File: src/rtl/exam_pkg.sv
// Shared state encodings and sizing helper for the nested loop engine.
package exam_pkg;

   localparam logic [3:0] S_IDLE   = 4'd0;
   localparam logic [3:0] S_INIT_O = 4'd1;
   localparam logic [3:0] S_COND_O = 4'd2;
   localparam logic [3:0] S_INIT_I = 4'd3;
   localparam logic [3:0] S_COND_I = 4'd4;
   localparam logic [3:0] S_BODY   = 4'd5;
   localparam logic [3:0] S_ITER_I = 4'd6;
   localparam logic [3:0] S_ITER_O = 4'd7;
   localparam logic [3:0] S_DONE   = 4'd8;

   typedef enum logic [3:0] {
      IDLE   = S_IDLE,
      INIT_O = S_INIT_O,
      COND_O = S_COND_O,
      INIT_I = S_INIT_I,
      COND_I = S_COND_I,
      BODY   = S_BODY,
      ITER_I = S_ITER_I,
      ITER_O = S_ITER_O,
      DONE   = S_DONE
   } state_t;

   // Trip counters must hold the value N itself; a zero trip count still needs one bit.
   function automatic int cnt_width(input int n);
      return (n < 1) ? 1 : $clog2(n + 1);
   endfunction

endpackage

File: src/rtl/nested_loop_engine_bit_stats.sv
// Combinational population count and odd parity of a WIDTH-bit word.
module bit_stats #(
   parameter int WIDTH = 16
) (
   input  logic [WIDTH-1:0]         x,
   output logic [$clog2(WIDTH+1)-1:0] count,
   output logic                     parity
);

   localparam int CW = $clog2(WIDTH + 1);

   always_comb begin
      count = '0;
      for (int k = 0; k < WIDTH; k++) begin
         count = count + CW'(x[k]);
      end
   end

   assign parity = ^x;

endmodule

File: src/rtl/nested_loop_engine.sv
// Two-level loop sequencer accumulating parity and popcount statistics over i/j.
//
// state  | meaning
// IDLE   | wait for start, latch operands
// INIT_O | clear results and outer counter, load i
// COND_O | outer trip test
// INIT_I | clear inner counter
// COND_I | inner trip test
// BODY   | accumulate g and h
// ITER_I | advance j
// ITER_O | advance i and outer counter
// DONE   | hold results until start drops
module nested_loop_engine
   import exam_pkg::*;
#(
   parameter int WIDTH   = 16,
   parameter int OUTER_N = 105,
   parameter int INNER_N = 101
) (
   input  logic             clk,
   input  logic             rst,
   input  logic [WIDTH-1:0] a,
   input  logic [WIDTH-1:0] b,
   input  logic [WIDTH-1:0] c,
   input  logic [WIDTH-1:0] d,
   input  logic             start,
   output logic [WIDTH-1:0] g,
   output logic [WIDTH-1:0] h,
   output logic             busy,
   output logic             done
);

   localparam int CW = $clog2(WIDTH + 1);
   localparam int OW = cnt_width(OUTER_N);
   localparam int IW = cnt_width(INNER_N);

   state_t state, state_next;

   logic [WIDTH-1:0] a_l, b_l, c_l, d_l;
   logic [WIDTH-1:0] i;
   logic [IW-1:0]    j;
   logic [OW-1:0]    oc;
   logic [WIDTH-1:0] j_ext;

   logic [CW-1:0] par_cnt, ib_cnt, jd_cnt;
   logic          par_bit, ib_par, jd_par;
   logic          unused_stats;

   assign j_ext = WIDTH'(j);

   bit_stats #(.WIDTH(WIDTH)) u_par (.x(i ^ j_ext ^ c_l), .count(par_cnt), .parity(par_bit));
   bit_stats #(.WIDTH(WIDTH)) u_ib  (.x(i & b_l),         .count(ib_cnt),  .parity(ib_par));
   bit_stats #(.WIDTH(WIDTH)) u_jd  (.x(j_ext & d_l),     .count(jd_cnt),  .parity(jd_par));

   assign unused_stats = ^{par_cnt, ib_par, jd_par};

   always_comb begin
      state_next = state;
      case (state)
         IDLE:    if (start) state_next = INIT_O;
         INIT_O:  state_next = COND_O;
         COND_O:  state_next = (oc < OW'(OUTER_N)) ? INIT_I : DONE;
         INIT_I:  state_next = COND_I;
         COND_I:  state_next = (j < IW'(INNER_N)) ? BODY : ITER_O;
         BODY:    state_next = ITER_I;
         ITER_I:  state_next = COND_I;
         ITER_O:  state_next = COND_O;
         DONE:    if (!start) state_next = IDLE;
         default: state_next = IDLE;
      endcase
   end

   // Flags are derived from the next state so they line up with the state register.
   always_ff @(posedge clk or negedge rst) begin
      if (!rst) begin
         state <= IDLE;
         busy  <= 1'b0;
         done  <= 1'b0;
         g     <= '0;
         h     <= '0;
         i     <= '0;
         j     <= '0;
         oc    <= '0;
         a_l   <= '0;
         b_l   <= '0;
         c_l   <= '0;
         d_l   <= '0;
      end else begin
         state <= state_next;
         busy  <= (state_next != IDLE) && (state_next != DONE);
         done  <= (state_next == DONE);
         case (state)
            IDLE: if (start) begin
               a_l <= a;
               b_l <= b;
               c_l <= c;
               d_l <= d;
            end
            INIT_O: begin
               g  <= '0;
               h  <= '0;
               oc <= '0;
               i  <= a_l;
            end
            INIT_I: j <= '0;
            BODY: begin
               g <= g + WIDTH'(par_bit);
               h <= h + WIDTH'(ib_cnt) + WIDTH'(jd_cnt);
            end
            ITER_I: j <= j + 1'b1;
            ITER_O: begin
               i  <= i + 1'b1;
               oc <= oc + 1'b1;
            end
            default: ;
         endcase
      end
   end

endmodule

File: config.mk
export PLATFORM = ihp-sg13g2
export DESIGN_NAME = nested_loop_engine
export DESIGN_NICKNAME = d
export VERILOG_FILES = /design/src/rtl/exam_pkg.sv /design/src/rtl/nested_loop_engine_bit_stats.sv /design/src/rtl/nested_loop_engine.sv
export SDC_FILE = /design/constraint.sdc
export NUM_CORES = 1
export LEC_CHECK = 0
export BUFFER_PORTS_ARGS = -buffer_cell sg13g2_buf_2
export CORE_MARGIN = 22
export CORE_UTILIZATION = 45
export DETAILED_ROUTE_END_ITERATION = 16
export SLEW_MARGIN = 20
export SYNTH_ARGS = -nofsm -noshare
export SYNTH_HDL_FRONTEND = slang
export SYNTH_HIERARCHICAL = 1
export SYNTH_SLANG_ARGS = --single-unit
File: constraint.sdc
create_clock -name clk -period 10.7 [get_ports clk]
set_clock_uncertainty 0.15 [all_clocks]
set_input_delay 1.605 -clock clk [delete_from_list [all_inputs] [get_ports clk]]
set_output_delay 1.605 -clock clk [all_outputs]
set_load 0.02 [all_outputs]
==> impl_results.md, run 1 <==
- Status: finished with violations
- Failing checks: max-fanout violations
- Synthesized area per cell: 15.6 um2
- Max-cap violations: 0
- Core Region: 0.0321 mm2
- Row count: 47
- Initial cell density of the core: 45.9%
- Root Buffer: buf_8
- Final slew viol count: 0
- Commonest non-fill, non-tap cells in the layout: 122 x dfrbpq_1, 91 x buf_2, 80 x nor2_1
- Worst ir drop on vdd: 2.04 mV
- Fmax achieved: 259 MHz
- DRC Markers: 0
- Sw Pwr: 0.303 mW
- Placed Instances: 1,066
- Worst Path Arrival: 3950 ps
- Hold Fails Final Rpt: 0
- Worst Tran Pin Value: 546 ps
- CTS clk-pin slew, worst paths: 20 ps
- GRT overflow: 0
- Non-Filler Instances: 1,121
- H-tree levels: 5
- Post-CTS sizing: 0
- Synth-to-layout area growth: 16.8%
- Via density: 5.92
- Setup_tns: 0 ps
- Crit path kind: reg2reg
- Antenna violations before repair: 0
- Critical Path Start Type: flip-flop
- First-pass GRT wire length: 42,200 um
- Die Area: 0.0507 mm2
- Hold Crit Class: reg2reg
- Crit. Startpoint: i[9]$_DFFE_PN0P_
- Area of the multi-input gates: 0.00805 mm2
- TritonRoute pass-1 iters: 4
- Post-CTS setup buffers: 0
- # diodes: 0
- Vias post-DR: 6,640
- Final min period: 3860 ps
- Die Width: 225 um
- Clock power share: 41.8%
- Routed WL per cell: 24.3 um
- Tcrit/Tclk final: 36.1%
- Port Buffer Count: 91
- RSZ-0062 raised after global routing: false
- Worst r2r src: i[9]$_DFFE_PN0P_
- Final setup violation count: 0
- Tot GR Track Use: 7.08%
- Most common cell after layout, fill and taps aside: dfrbpq_1
- # hold bufs at CTS: 0
- Skew-Pair Late Insertion Delay: 370 ps
- Clk buf depth: 3
- Largest net degree at the start of global routing: 17
- Max-fanout violation count: 1
- Placed Instance Area: 0.0157 mm2
- Min-delay src: oc[6]$_DFFE_PN0P_
- # IOs: 101
- Final nets: 1,184
- Comb pwr share: 14.6%
- Sequential cell area: 0.00598 mm2
- Via count of the first global-routing pass: 6,708
- Netlist Area Pre-Place: 0.0148 mm2
- Sequential power share: 43.5%
- Total CTS buffers: 49
- Power, Total: 1.49 mW
- Die H: 225 um
- P per Cell Area: 86.4 mW/mm2
- Fillcell total: 1,800
- Final WL: 27,200 um
- ANT nets after route: 0
- Sw Ratio: 20.3%
- CTS tree: built
- Int Pwr: 1.19 mW
- Share of post-route cells with drive strength above 1: 14.3%
- Drt first-iter violations: 232
- CP required: 10,790 ps
- Synth warn: 6
- Worst-path maximum fanout: 8
- RD Place Congestion: 0.527
- Synth Instances: 947
- HPWL Detailed: 21,200 um
- Fin area: 0.0172 mm2
- Sink Count: 122
- CP Capture Type: flip-flop
- Leak Pwr: 1040 nW
- Relative slew slack: 78.2%
- # Taps: 0
registers in the layout (all words and copies together) (netlist names):
| register | flops |
|---|---|
| c_l | 16 |
| b_l | 16 |
| d_l | 7 |
| done | 1 |
| state | 3 |
| i | 16 |
| oc | 7 |
| g | 16 |
| j | 7 |
| busy | 1 |
| h | 16 |
| a_l | 16 |
area by class of cell:
cell class                 count  share of cell area (%)
multi-input combinational    725                    46.7
sequential                   122                    34.7
clock buffer                  49                    8.72
timing repair buffer         144                    7.02
tie                           36                    1.52
inverter                      39                    1.23
clock inverter                 6                   0.189
stage by stage:
stage                     hold slack, ps  setup WS, ps  utilization [%]
after detailed placement             141          6880             48.9
after floorplan                      121          7300                -
after global placement               135          6910             48.9
after CTS                            148          6850             53.6
final                                144          6840             53.6
after global routing                 166          6480             53.6
path summary, 6_finish.rpt:
| kind | end | slack [ps] | cells past startpoint |
|---|---|---|---|
| worst min-delay path | oc[6]$_DFFE_PN0P_ | 140 | 1 |
| max in group asynchronous | g[3]$_DFFE_PN0P_ | 8330 | 4 |
| min in group asynchronous | b_l[3]$_DFFE_PN0P_ | 1510 | 2 |
| worst max-delay path | h[9]$_DFFE_PN0P_ | 6840 | 19 |
| worst max register to register | h[9]$_DFFE_PN0P_ | 6840 | 19 |
| worst min register to register | oc[6]$_DFFE_PN0P_ | 140 | 1 |
routing by layer:
layer | share of wire (%) | track usage (%) | vias up | wire length [um]
Metal1 | - | - | 3667 | -
Metal2 | 54 | 17.1 | 2917 | 14600
Metal3 | 45 | 11.8 | 56 | 12200
Metal4 | 1.6 | 0 | 0 | 422
Metal5 | 0 | 0 | - | 0
worst max-delay path, cell delays in order, from the launching register on:
cell and delay, ps:
dfrbpq_1 280, and2_1 210, a21o_1 150, nand4_1 240, a21o_1 190, a21o_1 130
and3_1 100, o21ai_1 150, nand2_1 120, a221oi_1 290, nor3_2 100, mux2_1 200
xnor2_1 160, xor2_1 160, a221oi_1 210, a21o_2 190, a21oi_2 100, nor4_2 330
a21o_1 190, nand3_1 70
power groups by stage:
stage          combinational [mW]  clock [mW]  sequential (mW)
2_1_floorplan               0.171           0            0.656
3_5_place_dp                0.215           0            0.653
3_3_place_gp                0.213           0            0.653
6_report                    0.218       0.623            0.648
4_1_cts                     0.216       0.628            0.649
5_1_grt                     0.240       0.653            0.651
No activity file was read; power rests on OpenSTA's default activity.
==> inputs of run 2 (changes only) <==
--- a/config.mk
+++ b/config.mk
@@ -5,10 +5,12 @@
 export SDC_FILE = /design/constraint.sdc
 export NUM_CORES = 1
 export LEC_CHECK = 0
+export ABC_AREA = 1
 export BUFFER_PORTS_ARGS = -buffer_cell sg13g2_buf_2
 export CORE_MARGIN = 22
 export CORE_UTILIZATION = 45
 export DETAILED_ROUTE_END_ITERATION = 16
+export PLACE_DENSITY = 0.65
 export SLEW_MARGIN = 20
 export SYNTH_ARGS = -nofsm -noshare
 export SYNTH_HDL_FRONTEND = slang
==> constraint.sdc (replaced) <==
create_clock -name clk -period 3.7 [get_ports clk]
set_clock_uncertainty 0.15 [all_clocks]
set_input_delay 0.555 -clock clk [delete_from_list [all_inputs] [get_ports clk]]
set_output_delay 0.555 -clock clk [all_outputs]
set_load 0.02 [all_outputs]
==> impl_results.md, run 2 <==
- Crit-path most repeated cell: nand2_2
- HPWL Detailed: 19,100 um
- Crit path kind: reg2reg
- Sw Ratio: 33.3%
- Fillcell total: 1,621
- Sw Pwr: 2.57 mW
- Row count: 45
- CP Capture Type: flip-flop
- Port Buffer Count: 91
- Relative slew slack: 83.3%
- Final slew viol count: 0
- R2R depth: 36
- Die Area: 0.0462 mm2
- Max-fanout violation count: 1
- Die Width: 215 um
- Area of the multi-input gates: 0.00624 mm2
- Worst Path Arrival: 3760 ps
- Sink Count: 122
- DP Worst Slack: 57.1 ps
- Clock power share: 23.2%
- Fmax achieved: 273 MHz
- Power, Total: 7.74 mW
- Largest net degree at the start of global routing: 17
- Netlist Area Pre-Place: 0.0131 mm2
- TritonRoute pass-1 iters: 5
- Synthesized area per cell: 14.5 um2
- R2r setup slk: 40 ps
- Routed WL per cell: 21.9 um
- Worst path max stage delay: 200 ps
- Worst r2r src: i[0]$_DFFE_PN0P_
- Final nets: 1,197
- Final WL: 24,800 um
- Final setup margin: 42.1 ps
- # hold bufs at CTS: 0
- FF-to-FF End: h[15]$_DFFE_PN0P_
- Min-delay src: oc[6]$_DFFE_PN0P_
- RSZ-0062 raised after global routing: true
- Worst-path maximum fanout: 4
- Core Region: 0.0290 mm2
- DRC Markers: 0
- Synth-to-layout area growth: 23.2%
- Die H: 215 um
- Comb pwr share: 42.4%
- Wl on Metal2: 13,800 um
- Tot GR Track Use: 7.26%
- First-pass GRT wire length: 38,700 um
- Synth Instances: 908
- # IOs: 101
- Worst Tran Pin Value: 419 ps
- Post-layout util: 55.8%
- # Taps: 0
- Root Buffer: buf_8
- Clk buf depth: 3
- Total CTS buffers: 49
- Initial cell density of the core: 45.3%
- CP required: 3800 ps
- Drt first-iter violations: 173
- Routed length on Metal3: 10,600 um
- Via density: 5.41
- Status: finished with violations
- Metal4 wire length: 372 um
- CTS clk-pin slew, worst paths: 30 ps
- Hold Crit Endpoint: oc[6]$_DFFE_PN0P_
- Vias post-DR: 6,131
- Slowest cell on crit path: dfrbpq_2
- Share of post-route cells with drive strength above 1: 18.6%
- Hold Fails Final Rpt: 0
- Sequential cell area: 0.00599 mm2
- Commonest non-fill, non-tap cells in the layout: 153 x nand2_1, 144 x inv_1, 112 x dfrbpq_1
- Critical Path Start Type: flip-flop
- Antenna violations before repair: 0
- ANT nets after route: 0
- GRT overflow: 0
- Final min period: 3660 ps
- Sequential power share: 34.4%
- Worst ir drop on vdd: 10.5 mV
- Leak Pwr: 900 nW
- CTS tree: built
- P per Cell Area: 478 mW/mm2
- Skew-Pair Late Insertion Delay: 360 ps
- Failing checks: max-fanout violations
- # diodes: 0
- Final setup violation count: 0
- Final hold slack: 148 ps
- Via count of the first global-routing pass: 6,163
- Int Pwr: 5.16 mW
- Tcrit/Tclk final: 98.9%
- Cell depth of the worst hold path: 1
- Hold Crit Class: reg2reg
- RD Place Congestion: 0.500
- Setup_tns: 0 ps
- Most common cell after layout, fill and taps aside: nand2_1
- H-tree levels: 5
- Max-cap violations: 0
- Synth warn: 6
-- run 2: routing by layer --
metal	track usage, %	part of all wire, %
Metal2	18.3	56
Metal3	11.5	43
Metal4	0	1.5
Metal5	0	0
-- run 2: power groups by stage --
stage	Combinational, mW	Clock, mW	Sequential (mW)
floorplan	2.42	0	2.60
global placement	2.90	0	2.66
detailed placement	2.99	0	2.66
CTS	3.01	1.81	2.66
finish	3.28	1.80	2.66
global route	3.68	1.88	2.71
-- run 2: through the flow --
step / area, um2 / cells
final: 16200 / 1134
after global routing: 16200 / 1134
after CTS: 15800 / 1099
after detailed placement: 14300 / 1044
after global placement: 14300 / 1044
after floorplan: 13300 / 924
-- run 2: final cells by class --
type / instances / area share [%]
multi-input cells: 614 / 38.5
flip-flops and latches: 122 / 37.0
clock buffers: 49 / 9.30
repair buffers: 177 / 9.02
inverters: 149 / 5.14
tie cells: 17 / 0.763
clock inverters: 6 / 0.202
-- run 2: how the worst max path moves through the flow --
stage                                    to           startpoint  slack [ps]  cells past startpoint
after floorplan           h[15]$_DFFE_PN0P_     i[0]$_DFFE_PN0P_         420                     35
after global placement    h[15]$_DFFE_PN0P_  b_l[13]$_DFFE_PN0P_         170                     32
after detailed placement  h[15]$_DFFE_PN0P_  b_l[13]$_DFFE_PN0P_          60                     32
after CTS                 h[15]$_DFFE_PN0P_  b_l[13]$_DFFE_PN0P_          30                     32
after global routing      h[15]$_DFFE_PN0P_  b_l[13]$_DFFE_PN0P_        -250                     34
final                     h[15]$_DFFE_PN0P_     i[0]$_DFFE_PN0P_          40                     36
-- run 2: timing repair --
item | 4_1_cts | 5_1_grt
setup buffers | 0 | 35
hold endpoints to repair | 0 | 0
endpoints found under the setup margin | 0 | 10
gates resized for setup | 0 | 36
-- run 2: worst max-delay path, delay by kind of cell, from the launching register on --
kind / cells / cell delay, ps
flip-flops: 1 / 200
buffers and inverters: 4 / 310
AND/OR/NAND/NOR: 28 / 2330
XOR/XNOR: 3 / 440
AO/OA/AOI/OAI: 1 / 120
==> inputs of run 3 (changes only) <==
--- a/config.mk
+++ b/config.mk
@@ -10,7 +10,7 @@
 export CORE_MARGIN = 22
 export CORE_UTILIZATION = 45
 export DETAILED_ROUTE_END_ITERATION = 16
-export PLACE_DENSITY = 0.65
+export PLACE_DENSITY = 0.68
 export SLEW_MARGIN = 20
 export SYNTH_ARGS = -nofsm -noshare
 export SYNTH_HDL_FRONTEND = slang
==> constraint.sdc (replaced) <==
create_clock -name clk -period 3.3 [get_ports clk]
set_clock_uncertainty 0.15 [all_clocks]
set_input_delay 0.495 -clock clk [delete_from_list [all_inputs] [get_ports clk]]
set_output_delay 0.495 -clock clk [all_outputs]
set_load 0.02 [all_outputs]
==> impl_results.md, run 3 (synthesized netlist as in run 2, its figures left out) <==
- Placed Instance Area: 0.0148 mm2
- H-tree levels: 5
- CTS tree: built
- Root Buffer: buf_8
- Total CTS buffers: 49
- Worst Path Buf+Inv: 8
- CP required: 3400 ps
- Row count: 45
- Worst r2r src: i[1]$_DFFE_PN0P_
- Most common cell after layout, fill and taps aside: buf_1
- Min-delay src: oc[6]$_DFFE_PN0P_
- Final slew viol count: 0
- Die Width: 215 um
- Crit path kind: reg2reg
- Via density: 5.26
- Final WL: 25,500 um
- DRC Markers: 0
- Relative slew slack: 83.0%
- Slowest cell on crit path: dfrbpq_2
- Critical Path Start Type: flip-flop
- Max-fanout violation count: 1
- ANT nets after route: 0
- Fin area: 0.0170 mm2
- Final setup violation count: 8
- Max-cap violations: 0
- Hold Crit Class: reg2reg
- HPWL Detailed: 19,300 um
- Largest delay contributor family on the critical path: simple AND/OR/NAND/NOR gates
- Status: finished with violations
- Final setup margin: -282 ps
- Port Buffer Count: 91
- Antenna violations before repair: 0
- Worst path max stage delay: 200 ps
- Worst Path Arrival: 3680 ps
- Wl on Metal2: 14,100 um
- Crit-path most repeated cell: nand2_2
- Core Region: 0.0290 mm2
- Sink Count: 122
- First-pass GRT wire length: 40,300 um
- RD Place Congestion: 0.501
- Initial cell density of the core: 45.3%
- # diodes: 0
- Worst Tran Pin Value: 426 ps
- TritonRoute pass-1 iters: 4
- Clk buf depth: 3
- Die Area: 0.0462 mm2
- Skew-Pair Late Insertion Delay: 370 ps
- Die H: 215 um
- Commonest non-fill, non-tap cells in the layout: 162 x buf_1, 136 x nand2_1, 136 x inv_1
- Sequential cell area: 0.00599 mm2
- Final nets: 1,288
- Largest net degree at the start of global routing: 17
- Final min period: 3580 ps
- Metal4 wire length: 547 um
- Routed WL per cell: 20.8 um
- Placed Instances: 1,115
- Share of post-route cells with drive strength above 1: 20.8%
- Routed length on Metal3: 10,800 um
- Via count of the first global-routing pass: 6,623
- Failing checks: max-fanout violations, negative setup slack
- Area of the multi-input gates: 0.00636 mm2
- Final hold slack: 153 ps
- Crit. Startpoint: i[1]$_DFFE_PN0P_
- # Taps: 0
- # IOs: 101
- Tcrit/Tclk final: 109%
- Non-Filler Instances: 1,225
- Fmax achieved: 279 MHz
- Synth-to-layout area growth: 29.7%
- Drt first-iter violations: 258
- CP Capture Type: flip-flop
- CTS clk-pin slew, worst paths: 20 ps
- Hold Fails Final Rpt: 0
- GRT overflow: 0
- Tot GR Track Use: 7.62%
- Worst-path maximum fanout: 4
- RSZ-0062 raised after global routing: true
- Fillcell total: 1,576
- Vias post-DR: 6,445
- Setup_tns: -1470 ps
run 3: path summary, 6_finish.rpt:
| path | cells past startpoint | slack, ps | to |
|---|---|---|---|
| setup / recovery | 40 | -280 | h[15]$_DFFE_PN0P_ |
| hold / removal | 1 | 150 | oc[6]$_DFFE_PN0P_ |
| setup reg to reg | 40 | -280 | h[15]$_DFFE_PN0P_ |
| hold reg to reg | 1 | 150 | oc[6]$_DFFE_PN0P_ |
| max in group asynchronous | 4 | 2020 | d_l[5]$_DFFE_PN0P_ |
| min in group asynchronous | 1 | 180 | a_l[15]$_DFFE_PN0P_ |
run 3: what timing repair did:
action                                 CTS  global route
endpoints found under the hold margin    0             0
setup buffers                           45            16
cloned                                   0             0
resized for setup                       20            60
hold buffers                             0             0
setup endpoints to repair                8            18
pin swaps                               39            48
run 3: layout make-up:
type | instances | share of cell area, %
flip-flops and latches | 122 | 35.2
multi-input cells | 614 | 37.4
tie cells | 17 | 0.724
clock buffers | 49 | 8.83
clock inverters | 6 | 0.192
repair buffers | 268 | 12.8
inverters | 149 | 4.96
run 3: layer usage:
layer	vias up	global-route usage [%]	part of all wire (%)
Metal5	-	0	0
Metal4	0	0.323	2.1
Metal3	102	11.9	42
Metal2	2747	19.1	55
Metal1	3596	-	-
run 3: metrics by stage:
step	util (%)	setup WS, ps
3_5_place_dp	51.1	-223
6_report	58.8	-282
5_1_grt	58.8	-644
2_1_floorplan	-	22.1
4_1_cts	57.7	-207
3_3_place_gp	51.1	-96.7
Power of run 3 is left out: the tool's default activity adds up to more than one toggle a clock period on the data nets, which glitch-free logic cannot reach.
